**config.mk**
```make
export PLATFORM = asap7
export DESIGN_NAME = lsu_align_flat
export DESIGN_NICKNAME = d
export VERILOG_FILES = /design/src/rtl/lsu_align_if.sv /design/src/rtl/lsu_align.sv /design/src/flat_wrapper.sv
export SDC_FILE = /design/constraint.sdc
export NUM_CORES = 1
export LEC_CHECK = 0
export CORE_MARGIN = 2
export CORE_UTILIZATION = 43
export CORNER = TC
export DETAILED_ROUTE_END_ITERATION = 8
export DONT_BUFFER_PORTS = 1
export PLACE_DENSITY = 0.64
export SLEW_MARGIN = 15
export SYNTH_ARGS = -nofsm -noshare
export SYNTH_HDL_FRONTEND = slang
export SYNTH_SLANG_ARGS = --single-unit
```
**constraint.sdc**
```tcl
# times in ps, capacitances in fF
create_clock -name clk -period 790 [get_ports clk]
set_input_delay 118.5 -clock clk [delete_from_list [all_inputs] [get_ports clk]]
set_output_delay 118.5 -clock clk [all_outputs]
set_load 1 [all_outputs]
```
**src/rtl/lsu_align_if.sv**
```systemverilog
// Pipeline-request and data-memory signals of the load/store alignment unit.
interface lsu_align_if;
  logic        req_valid;
  logic        req_we;
  logic [2:0]  req_size;
  logic [31:0] req_addr;
  logic [31:0] req_wdata;
  logic        stall;
  logic        resp_valid;
  logic [31:0] resp_rdata;
  logic        fault;
  logic        mem_we;
  logic [31:0] mem_addr;
  logic [31:0] mem_wd;
  logic [31:0] mem_rd;

  modport master (
    output req_valid, req_we, req_size, req_addr, req_wdata, mem_rd,
    input  stall, resp_valid, resp_rdata, fault, mem_we, mem_addr, mem_wd
  );

  modport slave (
    input  req_valid, req_we, req_size, req_addr, req_wdata, mem_rd,
    output stall, resp_valid, resp_rdata, fault, mem_we, mem_addr, mem_wd
  );
endinterface

```
**src/rtl/lsu_align.sv**
```systemverilog
// Load/store alignment unit: byte/half/word accesses onto a word-wide dmem,
// splitting word-crossing accesses into two cycles or faulting them.
module lsu_align #(
  parameter bit MISALIGN_EN = 1'b1
) (
  input  logic        clk,
  input  logic        rst,
  lsu_align_if.slave  bus
);

  localparam logic [0:0] IDLE   = 1'b0;
  localparam logic [0:0] SECOND = 1'b1;

  logic [0:0]  r_state;
  logic [0:0]  w_state_nxt;
  logic [23:0] r_cap;

  logic [1:0]  w_off;
  logic [2:0]  w_nbytes;
  logic [3:0]  w_bmask;
  logic        w_illegal;
  logic        w_cross;
  logic [5:0]  w_sh;
  logic [31:0] w_word_a;
  logic [7:0]  w_lanes;
  logic [63:0] w_wd64;
  logic [63:0] w_rd64;
  logic [31:0] w_load_raw;
  logic [31:0] w_load_ext;
  logic [3:0]  w_mlanes;
  logic [31:0] w_mdata;
  logic [31:0] w_merged;

  assign w_off    = bus.req_addr[1:0];
  assign w_sh     = {1'b0, w_off, 3'b000};
  assign w_word_a = {bus.req_addr[31:2], 2'b00};

  always_comb begin
    w_nbytes = 3'd4;
    w_bmask  = 4'b1111;
    case (bus.req_size[1:0])
      2'b00:   begin w_nbytes = 3'd1; w_bmask = 4'b0001; end
      2'b01:   begin w_nbytes = 3'd2; w_bmask = 4'b0011; end
      default: begin w_nbytes = 3'd4; w_bmask = 4'b1111; end
    endcase
  end

  assign w_illegal = (bus.req_size inside {3'b011, 3'b110, 3'b111}) ||
                     (bus.req_we && bus.req_size[2]);
  assign w_cross   = (({1'b0, w_off} + w_nbytes) > 3'd4);

  // Byte lanes and store data laid out over the two-word window {A+4, A}.
  assign w_lanes = 8'({4'b0000, w_bmask} << w_off);
  assign w_wd64  = {32'h0, bus.req_wdata} << w_sh;

  // The capture holds bytes 1..3 of word A, so the same shift by the offset
  // extracts the load from either a single word or the reassembled pair.
  assign w_rd64     = (r_state == SECOND) ? {bus.mem_rd, r_cap, 8'h00}
                                          : {32'h0, bus.mem_rd};
  assign w_load_raw = 32'(w_rd64 >> w_sh);

  always_comb begin
    case (bus.req_size[1:0])
      2'b00:   w_load_ext = {{24{~bus.req_size[2] & w_load_raw[7]}},  w_load_raw[7:0]};
      2'b01:   w_load_ext = {{16{~bus.req_size[2] & w_load_raw[15]}}, w_load_raw[15:0]};
      default: w_load_ext = w_load_raw;
    endcase
  end

  assign w_mlanes = (r_state == SECOND) ? w_lanes[7:4] : w_lanes[3:0];
  assign w_mdata  = (r_state == SECOND) ? w_wd64[63:32] : w_wd64[31:0];

  always_comb begin
    w_merged = bus.mem_rd;
    for (int unsigned i = 0; i < 4; i++) begin
      if (w_mlanes[i]) w_merged[8*i +: 8] = w_mdata[8*i +: 8];
    end
  end

  always_comb begin
    w_state_nxt    = IDLE;
    bus.stall      = 1'b0;
    bus.resp_valid = 1'b0;
    bus.resp_rdata = '0;
    bus.fault      = 1'b0;
    bus.mem_we     = 1'b0;
    bus.mem_addr   = w_word_a;
    bus.mem_wd     = w_merged;
    if (!rst && bus.req_valid) begin
      if (r_state == SECOND) begin
        bus.mem_addr   = w_word_a + 32'd4;
        bus.mem_we     = bus.req_we;
        bus.resp_valid = 1'b1;
        if (!bus.req_we) bus.resp_rdata = w_load_ext;
      end else if (w_illegal || (w_cross && !MISALIGN_EN)) begin
        bus.fault      = 1'b1;
        bus.resp_valid = 1'b1;
      end else if (w_cross) begin
        bus.stall   = 1'b1;
        bus.mem_we  = bus.req_we;
        w_state_nxt = SECOND;
      end else begin
        bus.mem_we     = bus.req_we;
        bus.resp_valid = 1'b1;
        if (!bus.req_we) bus.resp_rdata = w_load_ext;
      end
    end
  end

  always_ff @(posedge clk) begin
    if (rst) begin
      r_state <= IDLE;
      r_cap   <= '0;
    end else begin
      r_state <= w_state_nxt;
      if (w_state_nxt == SECOND && !bus.req_we) r_cap <= bus.mem_rd[31:8];
    end
  end

endmodule

```
**src/flat_wrapper.sv**
```systemverilog
// flat-port wrapper written by rule: the top's interface ports become plain ports
module lsu_align_flat 
#(
  parameter bit MISALIGN_EN = 1'b1
)
  (clk, rst, bus_req_valid, bus_req_we, bus_req_size, bus_req_addr, bus_req_wdata, bus_mem_rd, bus_stall, bus_resp_valid, bus_resp_rdata, bus_fault, bus_mem_we, bus_mem_addr, bus_mem_wd);
  lsu_align_if bus_i ();
  input  logic clk;
  input  logic rst;
  input wire logic [$bits(bus_i.req_valid)-1:0] bus_req_valid;
  input wire logic [$bits(bus_i.req_we)-1:0] bus_req_we;
  input wire logic [$bits(bus_i.req_size)-1:0] bus_req_size;
  input wire logic [$bits(bus_i.req_addr)-1:0] bus_req_addr;
  input wire logic [$bits(bus_i.req_wdata)-1:0] bus_req_wdata;
  input wire logic [$bits(bus_i.mem_rd)-1:0] bus_mem_rd;
  output wire logic [$bits(bus_i.stall)-1:0] bus_stall;
  output wire logic [$bits(bus_i.resp_valid)-1:0] bus_resp_valid;
  output wire logic [$bits(bus_i.resp_rdata)-1:0] bus_resp_rdata;
  output wire logic [$bits(bus_i.fault)-1:0] bus_fault;
  output wire logic [$bits(bus_i.mem_we)-1:0] bus_mem_we;
  output wire logic [$bits(bus_i.mem_addr)-1:0] bus_mem_addr;
  output wire logic [$bits(bus_i.mem_wd)-1:0] bus_mem_wd;
  assign bus_i.req_valid = bus_req_valid;
  assign bus_i.req_we = bus_req_we;
  assign bus_i.req_size = bus_req_size;
  assign bus_i.req_addr = bus_req_addr;
  assign bus_i.req_wdata = bus_req_wdata;
  assign bus_i.mem_rd = bus_mem_rd;
  assign bus_stall = bus_i.stall;
  assign bus_resp_valid = bus_i.resp_valid;
  assign bus_resp_rdata = bus_i.resp_rdata;
  assign bus_fault = bus_i.fault;
  assign bus_mem_we = bus_i.mem_we;
  assign bus_mem_addr = bus_i.mem_addr;
  assign bus_mem_wd = bus_i.mem_wd;
  lsu_align #(.MISALIGN_EN(MISALIGN_EN)) u_core (.clk(clk), .rst(rst), .bus(bus_i));
endmodule
```
==> results.yml, run 1 <==
route:
  drt_pre_antenna_iters: 4
  routed_via_density: 9.42
  route.detailed.drc: 0
  drtAntennaViolNets: 0
  wirelength_um: 2430
  vias: 6641
  drt-initial-drc-count: 251
  post_drt_wl_per_cell_um: 3.45
setup_path:
  cp.arrival_ps: 442
  worst-setup-path-type: "reg2out"
  r2r_setup_slack_ps: 446
  worst_setup_path_start_kind: "flop"
  rr_startpoint: "u_core.r_state"
  reg2reg_depth: 5
  r2r-end: "u_core.r_cap[1]"
  required_ps: 672
  endpoint_kind: "output pin"
  critPathMaxFanout: 52
worst_hold_path:
  hp-class: "in2reg"
  hold_end: "u_core.r_cap[11]"
  hold_depth: 1
  hold_path.startpoint: "bus_mem_rd[19]"
clock_network:
  ctsResizeCount: 0
  cts_buffer_depth: 2
  ctsHoldBuffers: 0
  cts_max_level: 1
  cts_sinks: 25
  cts-root-buf: "BUFx4"
  cts_tree: "built"
  numCtsBuffers: 3
  path_clk_slew_ps: 29
  cts_setup_buffers: 0
  clock_latency_ps: 55
floorplan:
  die_h_um: 17.0
  initial_utilization_pct: 44.2
  dieArea_um2: 288
  io_pins: 203
  row_count: 47
  core_um2: 164
  die_w_um: 17.0
synthesis:
  synth.distinct_cells: 37
  synth-seq-cells: 25
  ys_seq_area_share_pct: 10.1
  syn_inst: 666
  syn_area_um2: 72.3
  synth_area_per_cell_um2: 0.109
  ys_warn_count: 1
global_routing:
  track_usage_pct: 9.52
  grt_pass1_vias: 5694
  grt_first_pass_wirelength_um: 3440
  grt_max_degree: 107
  overflow: 0
sta:
  holdWs_ps: 74.4
  setup_viol: 0
  maxSlewHeadroom_pct: 24.9
  maxSlewViolCount: 0
  min_period_ps: 561
  setup_slack_ps: 229
  finalCritPeriodShare_pct: 71.0
  clock.fmax_mhz: 1780
  skew_ps: 3.08
  rsz0062_at_grt: "false"
  worst_slew_pin_slew_ps: 240
  fin_tns_setup_ps: 0
  finalHoldViolations: 0
status:
  status: "complete, no violations"
placed_design:
  dp_hpwl_um: 1910
  place_ws_ps: 255
  placed_area_um2: 70.0
  dp_cells: 701
  place.gp.congestion: 0.587
  io_buffer_count: 0
finish:
  multi_input_area_um2: 59.1
  drive_gt1_share_pct: 41.2
  nFillCells: 890
  final_cell_area_um2: 70.4
  fin_util_pct: 43.0
  area_delta_synth_final_pct: -2.70
  nets: 715
  fin_cells: 705
  seq_area_um2: 7.30
  antenna_cells: 0
power_and_ir_drop:
  power.density_nw_per_um2: 1760
  irDropWorstVdd_mv: 0.615
  power_mw: 0.124
  leakage_nw: 58.6
flow_run:
  max_cap_violations: 0
==> cell families (layout without fill, tap and decap cells) <==
group	count (synthesis)	in the layout	share of synthesized area (%)
buf+inv	74	18	8.14
simple gates	268	268	33.8
other cells	1	2	0.0605
compound gates	268	268	41.2
flops	25	25	10.1
xor+xnor	30	30	6.71
==> power breakdown <==
| part | internal [mW] | switching [mW] | leakage, nW |
|---|---|---|---|
| logic | 0.0339 | 0.0293 | 52.6 |
| registers | 0.0388 | 0.00123 | 5.56 |
| clock network | 0.00820 | 0.0121 | 0.426 |
| total | 0.0809 | 0.0426 | 58.6 |
==> sequential cells by signal (all words and copies together) (netlist names) <==
name,cells
u_core.r_cap,24
u_core.r_state,1
==> cell usage in the layout (no fill, tap or decap), types with 3 or more instances in the layout <==
cell type	n
AND2x2	104
AND3x1	48
AND4x1	10
AND4x2	5
AND5x1	7
AO21x1	108
AO221x1	21
AO221x2	9
AO222x2	8
AO22x1	27
AO32x1	8
AOI21x1	9
BUFx4	3
DFFHQNx1	24
INVx1	8
INVx2	4
NAND2x1	45
NOR2x1	21
OA211x2	37
OA21x2	35
OR2x2	10
OR3x1	13
XNOR2x2	3
XOR2x1	3
XOR2x2	24
==> cell usage after synthesis (all sizes together) <==
library cell / n / area, µm²
OA31: 1 / 0.219
INV: 12 / 0.583
AND2: 104 / 9.10
AOI211: 1 / 0.175
OA21: 35 / 3.57
AOI21: 9 / 1.05
AOI22: 1 / 0.146
AND4: 15 / 1.60
XNOR2: 3 / 0.481
OAI21: 2 / 0.233
AO22: 27 / 3.54
AO211: 1 / 0.233
AO32: 8 / 0.933
NAND2: 45 / 3.94
DFFHQN: 25 / 7.29
XOR2: 27 / 4.37
BUF: 62 / 5.31
AND3: 49 / 4.30
AO222: 8 / 1.40
AO21: 108 / 9.45
OR5: 1 / 0.117
AO221: 30 / 4.51
OR3: 13 / 1.14
AND5: 9 / 1.40
OA211: 37 / 4.32
NOR2: 21 / 1.84
TIELO: 1 / 0.0437
OR2: 11 / 1.05
==> cell type report <==
class / count / share of cell area, %
flip-flops and latches: 25 / 10.4
inverters: 12 / 0.829
well taps: 94 / 3.89
clock buffers: 4 / 0.539
multi-input cells: 566 / 84.0
tie cells: 2 / 0.124
repair buffers: 2 / 0.249
==> metal layers <==
layer | GRT usage, % | routed length, µm
M7 | 0 | 0
M2 | 18.6 | 724
M6 | 0 | 0
M4 | 6.95 | 479
M3 | 17.8 | 1050
M5 | 3.48 | 179
==> worst max-delay path, cell delays in order (launching register included) <==
cell and delay (ps):
DFFHQNx2 66, INVx2 78, AND3x1 104, OA21x2 57, NOR2x1 37, OA21x2 36
==> how the worst max path moves through the flow <==
stage                               start                 end  cells past startpoint
after floorplan           bus_req_addr[0]  bus_resp_rdata[22]                      8
after global routing       u_core.r_state      bus_mem_wd[22]                      5
after global placement    bus_req_addr[0]  bus_resp_rdata[31]                      5
after CTS                  u_core.r_state    bus_mem_addr[19]                      5
after detailed placement  bus_req_addr[0]  bus_resp_rdata[31]                      5
final                      u_core.r_state      bus_mem_wd[22]                      5
(Power assumes the default switching activity.)
==> run 2, diff against run 1 <==
--- a/config.mk
+++ b/config.mk
@@ -10,7 +10,7 @@
 export CORNER = TC
 export DETAILED_ROUTE_END_ITERATION = 8
 export DONT_BUFFER_PORTS = 1
-export PLACE_DENSITY = 0.64
+export PLACE_DENSITY = 0.66
 export SLEW_MARGIN = 15
 export SYNTH_ARGS = -nofsm -noshare
 export SYNTH_HDL_FRONTEND = slang
==> constraint.sdc (replaced) <==
# times in ps, capacitances in fF
create_clock -name clk -period 500 [get_ports clk]
set_input_delay 75 -clock clk [delete_from_list [all_inputs] [get_ports clk]]
set_output_delay 75 -clock clk [all_outputs]
set_load 1 [all_outputs]
==> run 2 against run 1 <==
Compared with the run above:
- combinational power increased by 58%
- critical path type unchanged
- core utilization is 0.44 points higher
- first-iteration DRC count decreased by 25%
- flip-flop and latch count is the same
- highest routed layer unchanged
- critical path depth stayed put
- die area unchanged
- final cell count up 0.85%
- total power increased by 64%
- register-to-register slack worse by 280 ps
- cell area up 1.0%
- count of clock-buffer cells in the layout stayed put
==> results.yml, run 2 (synthesized netlist as in run 1, its figures left out) <==
finish:
  fin_cells: 711
  antenna_cells: 0
  layout_common_cells: "108 x AO21x1, 104 x AND2x2, 48 x AND3x1"
  top_register: "u_core.r_cap"
  largest_reg_flops: 24
  drive_gt1_share_pct: 41.8
  area_delta_synth_final_pct: -1.71
  final_common_cell: "AO21x1"
  nets: 721
  top_regs: "u_core.r_cap (24), u_core.r_state (1)"
  nFillCells: 873
placed_design:
  place.gp.congestion: 0.591
  dp_hpwl_um: 1900
  dp_cells: 707
  io_buffer_count: 0
power_and_ir_drop:
  p_seq_share_pct: 31.2
  power_frac_comb_pct: 49.5
  p_int_mw: 0.135
  irDropWorstVdd_mv: 1.11
  leakage_nw: 59.8
  power_mw: 0.203
  clkPwrFrac_pct: 19.3
  p_sw_mw: 0.0681
  swShare_pct: 33.6
  power.density_nw_per_um2: 2850
floorplan:
  row_count: 47
  io_pins: 203
  die_w_um: 17.0
  dieArea_um2: 288
  core_um2: 164
  initial_utilization_pct: 44.2
  die_h_um: 17.0
setup_path:
  cp.arrival_ps: 392
  reg2reg_depth: 6
  critPathMaxFanout: 57
  worst-setup-path-type: "reg2out"
  worst_setup_path_start_kind: "flop"
  endpoint_kind: "output pin"
  required_ps: 425
  r2r-end: "u_core.r_cap[17]"
  rr_startpoint: "u_core.r_state"
  r2r_setup_slack_ps: 161
worst_hold_path:
  hold_path.startpoint: "bus_mem_rd[24]"
  hold_depth: 1
  hp-class: "in2reg"
  hold_end: "u_core.r_cap[16]"
route:
  wirelength_um: 2420
  drt-initial-drc-count: 187
  vias: 6571
  routed_via_density: 9.24
  post_drt_wl_per_cell_um: 3.40
  drtAntennaViolNets: 0
  drt_pre_antenna_iters: 4
  route.detailed.drc: 0
clock_network:
  cts-root-buf: "BUFx4"
  ctsResizeCount: 0
  numCtsBuffers: 3
  clock_latency_ps: 56
  cts_buffer_depth: 2
  cts_max_level: 1
  cts_setup_buffers: 0
  cts_tree: "built"
  path_clk_slew_ps: 30
  ctsHoldBuffers: 0
  cts_sinks: 25
sta:
  skew_ps: 3.25
  finalCritPeriodShare_pct: 93.5
  maxSlewViolCount: 0
  fin_tns_setup_ps: 0
  setup_viol: 0
  finalHoldViolations: 0
  worst_slew_pin_slew_ps: 148
  clock.fmax_mhz: 2140
  maxSlewHeadroom_pct: 53.8
  rsz0062_at_grt: "false"
  min_period_ps: 467
global_routing:
  grt_pass1_vias: 5681
  grt_max_degree: 107
  overflow: 0
  track_usage_pct: 9.40
  grt_first_pass_wirelength_um: 3410
flow_run:
  max_cap_violations: 0
status:
  status: "complete, no violations"
-- run 2: per-layer routing --
metal,wire length (µm),vias up,track usage (%),part of all wire [%]
M1,-,2374,-,-
M2,779,3389,20.4,32
M3,931,696,15.3,38
M4,521,112,6.72,22
M5,186,0,4.23,7.7
M6,0,0,0,0
M7,0,-,0,0
-- run 2: through the flow --
step                setup slack, ps  utilization, %  hold slack, ps  cell area (µm²)
finish                         32.5            43.4            30.4             71.1
global route                   23.5            43.4            29.3             71.1
CTS                            40.8            43.4            31.6             71.1
detailed placement              105            43.1            82.9             70.6
global placement                109            43.1            83.2             70.6
floorplan                       144               -            80.9             72.4
-- run 2: how the worst max path moves through the flow --
stage,start,endpoint,slack [ps],cells after the start
after floorplan,bus_req_addr[0],bus_resp_rdata[22],144,8
after global placement,u_core.r_state,bus_resp_rdata[31],109,5
after detailed placement,u_core.r_state,bus_resp_rdata[31],105,5
after CTS,u_core.r_state,bus_resp_rdata[31],41,5
after global routing,u_core.r_state,bus_resp_rdata[31],24,5
final,u_core.r_state,bus_resp_rdata[31],33,5
-- run 2: area by class of cell --
type / count / area, µm² / share of cell area, %
Tap cell: 94 / 2.74 / 3.86
Clock buffer: 4 / 0.510 / 0.718
Tie cell: 2 / 0.0875 / 0.123
Timing Repair Buffer: 8 / 0.758 / 1.07
Sequential cell: 25 / 7.30 / 10.3
Multi-Input combinational cell: 566 / 59.1 / 83.1
Inverter: 12 / 0.583 / 0.820
-- run 2: worst max-delay path: stages (launching register included) --
cell and delay [ps]:
DFFHQNx2 67, BUFx3 67, NAND2x1 33, OA211x2 54, AND4x2 69, AO211x2 38
-- run 2: power by group through the flow --
stage	logic [mW]	clock network (mW)	registers (mW)
global route	0.104	0.0411	0.0633
floorplan	0.0983	0	0.0656
detailed placement	0.0996	0	0.0658
finish	0.100	0.0392	0.0632
CTS	0.0998	0.0389	0.0632
global placement	0.0985	0	0.0658
==> run 3, diff against run 2 <==
--- a/config.mk
+++ b/config.mk
@@ -5,12 +5,12 @@
 export SDC_FILE = /design/constraint.sdc
 export NUM_CORES = 1
 export LEC_CHECK = 0
+export BUFFER_PORTS_ARGS = -buffer_cell BUFx2_ASAP7_75t_R
 export CORE_MARGIN = 2
 export CORE_UTILIZATION = 43
 export CORNER = TC
 export DETAILED_ROUTE_END_ITERATION = 8
-export DONT_BUFFER_PORTS = 1
-export PLACE_DENSITY = 0.66
+export PLACE_DENSITY = 0.78
 export SLEW_MARGIN = 15
 export SYNTH_ARGS = -nofsm -noshare
 export SYNTH_HDL_FRONTEND = slang
==> run 3 against run 2 <==
Compared with the run above:
- worst setup slack worse by 5.7 ps
- cell area increased by 21%
- core utilization rose by 9.2 points
- largest cell class unchanged
- worst hold slack better by 22 ps
- critical path depth rose by 1
- critical endpoint is now bus_mem_addr[19]
- clock power about the same
- global-route usage barely moved
- largest power group unchanged
- maximum frequency shrank 1.2%
- final cell count increased by 29%
==> results.yml, run 3 (synthesized netlist as in run 1, its figures left out) <==
status:
  status: "complete, no violations"
clock_network:
  cts_tree: "built"
  cts-root-buf: "BUFx4"
  cts_setup_buffers: 0
  cts_max_level: 1
  ctsHoldBuffers: 0
  cts_sinks: 25
  path_clk_slew_ps: 28
  numCtsBuffers: 3
  cts_buffer_depth: 2
  ctsResizeCount: 0
  clock_latency_ps: 56
sta:
  finalHoldViolations: 0
  worst_slew_pin_slew_ps: 158
  fin_tns_setup_ps: 0
  skew_ps: 2.43
  maxSlewViolCount: 0
  setup_slack_ps: 26.8
  clock.fmax_mhz: 2110
  min_period_ps: 473
  finalCritPeriodShare_pct: 94.6
  setup_viol: 0
  maxSlewHeadroom_pct: 50.7
  rsz0062_at_grt: "false"
setup_path:
  required_ps: 425
  cp.arrival_ps: 398
  worst_setup_path_start_kind: "flop"
  critPathMaxFanout: 17
  r2r_setup_slack_ps: 211
  worst-setup-path-type: "reg2out"
  endpoint_kind: "output pin"
  rr_startpoint: "u_core.r_state"
  reg2reg_depth: 5
  r2r-end: "u_core.r_cap[9]"
finish:
  largest_reg_flops: 24
  area_delta_synth_final_pct: 19.0
  final_common_cell: "BUFx2"
  nFillCells: 958
  antenna_cells: 0
  layout_common_cells: "200 x BUFx2, 108 x AO21x1, 104 x AND2x2"
  drive_gt1_share_pct: 56.3
  fin_util_pct: 52.6
  top_regs: "u_core.r_cap (24), u_core.r_state (1)"
  nets: 925
  fin_cells: 915
  top_register: "u_core.r_cap"
worst_hold_path:
  hold_path.startpoint: "bus_mem_rd[20]"
  hold_end: "u_core.r_cap[12]"
  hold_depth: 2
  hp-class: "in2reg"
global_routing:
  grt_pass1_vias: 6448
  track_usage_pct: 9.38
  grt_first_pass_wirelength_um: 3530
  grt_max_degree: 89
  overflow: 0
floorplan:
  core_um2: 164
  dieArea_um2: 288
  die_h_um: 17.0
  initial_utilization_pct: 44.2
  row_count: 47
  die_w_um: 17.0
  io_pins: 203
power_and_ir_drop:
  leakage_nw: 76.1
  swShare_pct: 36.4
  p_sw_mw: 0.0896
  p_int_mw: 0.157
  power_frac_comb_pct: 58.4
  irDropWorstVdd_mv: 0.798
  clkPwrFrac_pct: 15.9
  power.density_nw_per_um2: 2860
  p_seq_share_pct: 25.7
flow_run:
  max_cap_violations: 0
placed_design:
  place.gp.congestion: 0.587
  io_buffer_count: 200
  place_ws_ps: 85.5
  dp_hpwl_um: 1900
  dp_cells: 911
route:
  drt-initial-drc-count: 254
  wl_m2_um: 846
  drtAntennaViolNets: 0
  vias: 7426
  route.detailed.drc: 0
  routed-wl-m3_um: 946
  drt_pre_antenna_iters: 5
  post_drt_wl_per_cell_um: 2.59
  routed_via_density: 8.12
  wl_m4_um: 401
  wirelength_um: 2370
-- run 3: cell types whose count changed in the layout (fill, tap and decap cells not counted) --
| cell | previous run | this run |
|---|---|---|
| BUFx2 | 0 | 200 |
| BUFx3 | 7 | 10 |
| BUFx6f | 1 | 2 |
-- run 3: critical path, cell delays in order, from the launching register on --
cell	delay [ps]
DFFHQNx2	66
INVx2	36
AND5x1	79
AND4x2	64
AND5x1	47
XOR2x2	28
BUFx2	19
-- run 3: worst max-delay path by stage --
stage | from | endpoint | slack, ps
after floorplan | bus_req_addr[0] | bus_resp_rdata[22] | 144
after global placement | bus_req_addr[0] | bus_mem_wd[1] | 88
after detailed placement | bus_req_addr[0] | bus_mem_wd[1] | 85
after CTS | u_core.r_state | bus_mem_addr[19] | 29
after global routing | u_core.r_state | bus_mem_addr[19] | 14
final | u_core.r_state | bus_mem_addr[19] | 27
-- run 3: metrics by stage --
stage	hold slack (ps)	total power [mW]	instance area [µm²]
floorplan	80.9	0.164	72.4
global placement	82.6	0.208	85.6
detailed placement	82.5	0.209	85.6
CTS	52.7	0.246	86.1
global route	51.5	0.254	86.1
finish	52.3	0.246	86.1
-- run 3: cell type report --
class	instances	area (µm²)	share of cell area, %
sequential	25	7.30	8.49
clock buffer	4	0.510	0.593
multi-input combinational	566	59.1	68.7
tie	2	0.0875	0.102
tap	94	2.74	3.18
inverter	12	0.583	0.678
timing repair buffer	212	15.7	18.3
-- run 3: per-layer routing --
layer	share of wire (%)	vias to the layer above	track usage (%)
M1	-	2783	-
M2	36	3839	21.7
M3	40	676	15.9
M4	17	126	4.64
M5	7.3	2	3.95
M6	0.084	0	0
M7	0	-	0
-- run 3: power by group through the flow --
stage | registers (mW) | clock network, mW | logic, mW
2_1_floorplan | 0.0656 | 0 | 0.0983
3_3_place_gp | 0.0658 | 0 | 0.143
3_5_place_dp | 0.0658 | 0 | 0.143
4_1_cts | 0.0632 | 0.0389 | 0.144
5_1_grt | 0.0633 | 0.0410 | 0.150
6_report | 0.0632 | 0.0391 | 0.144
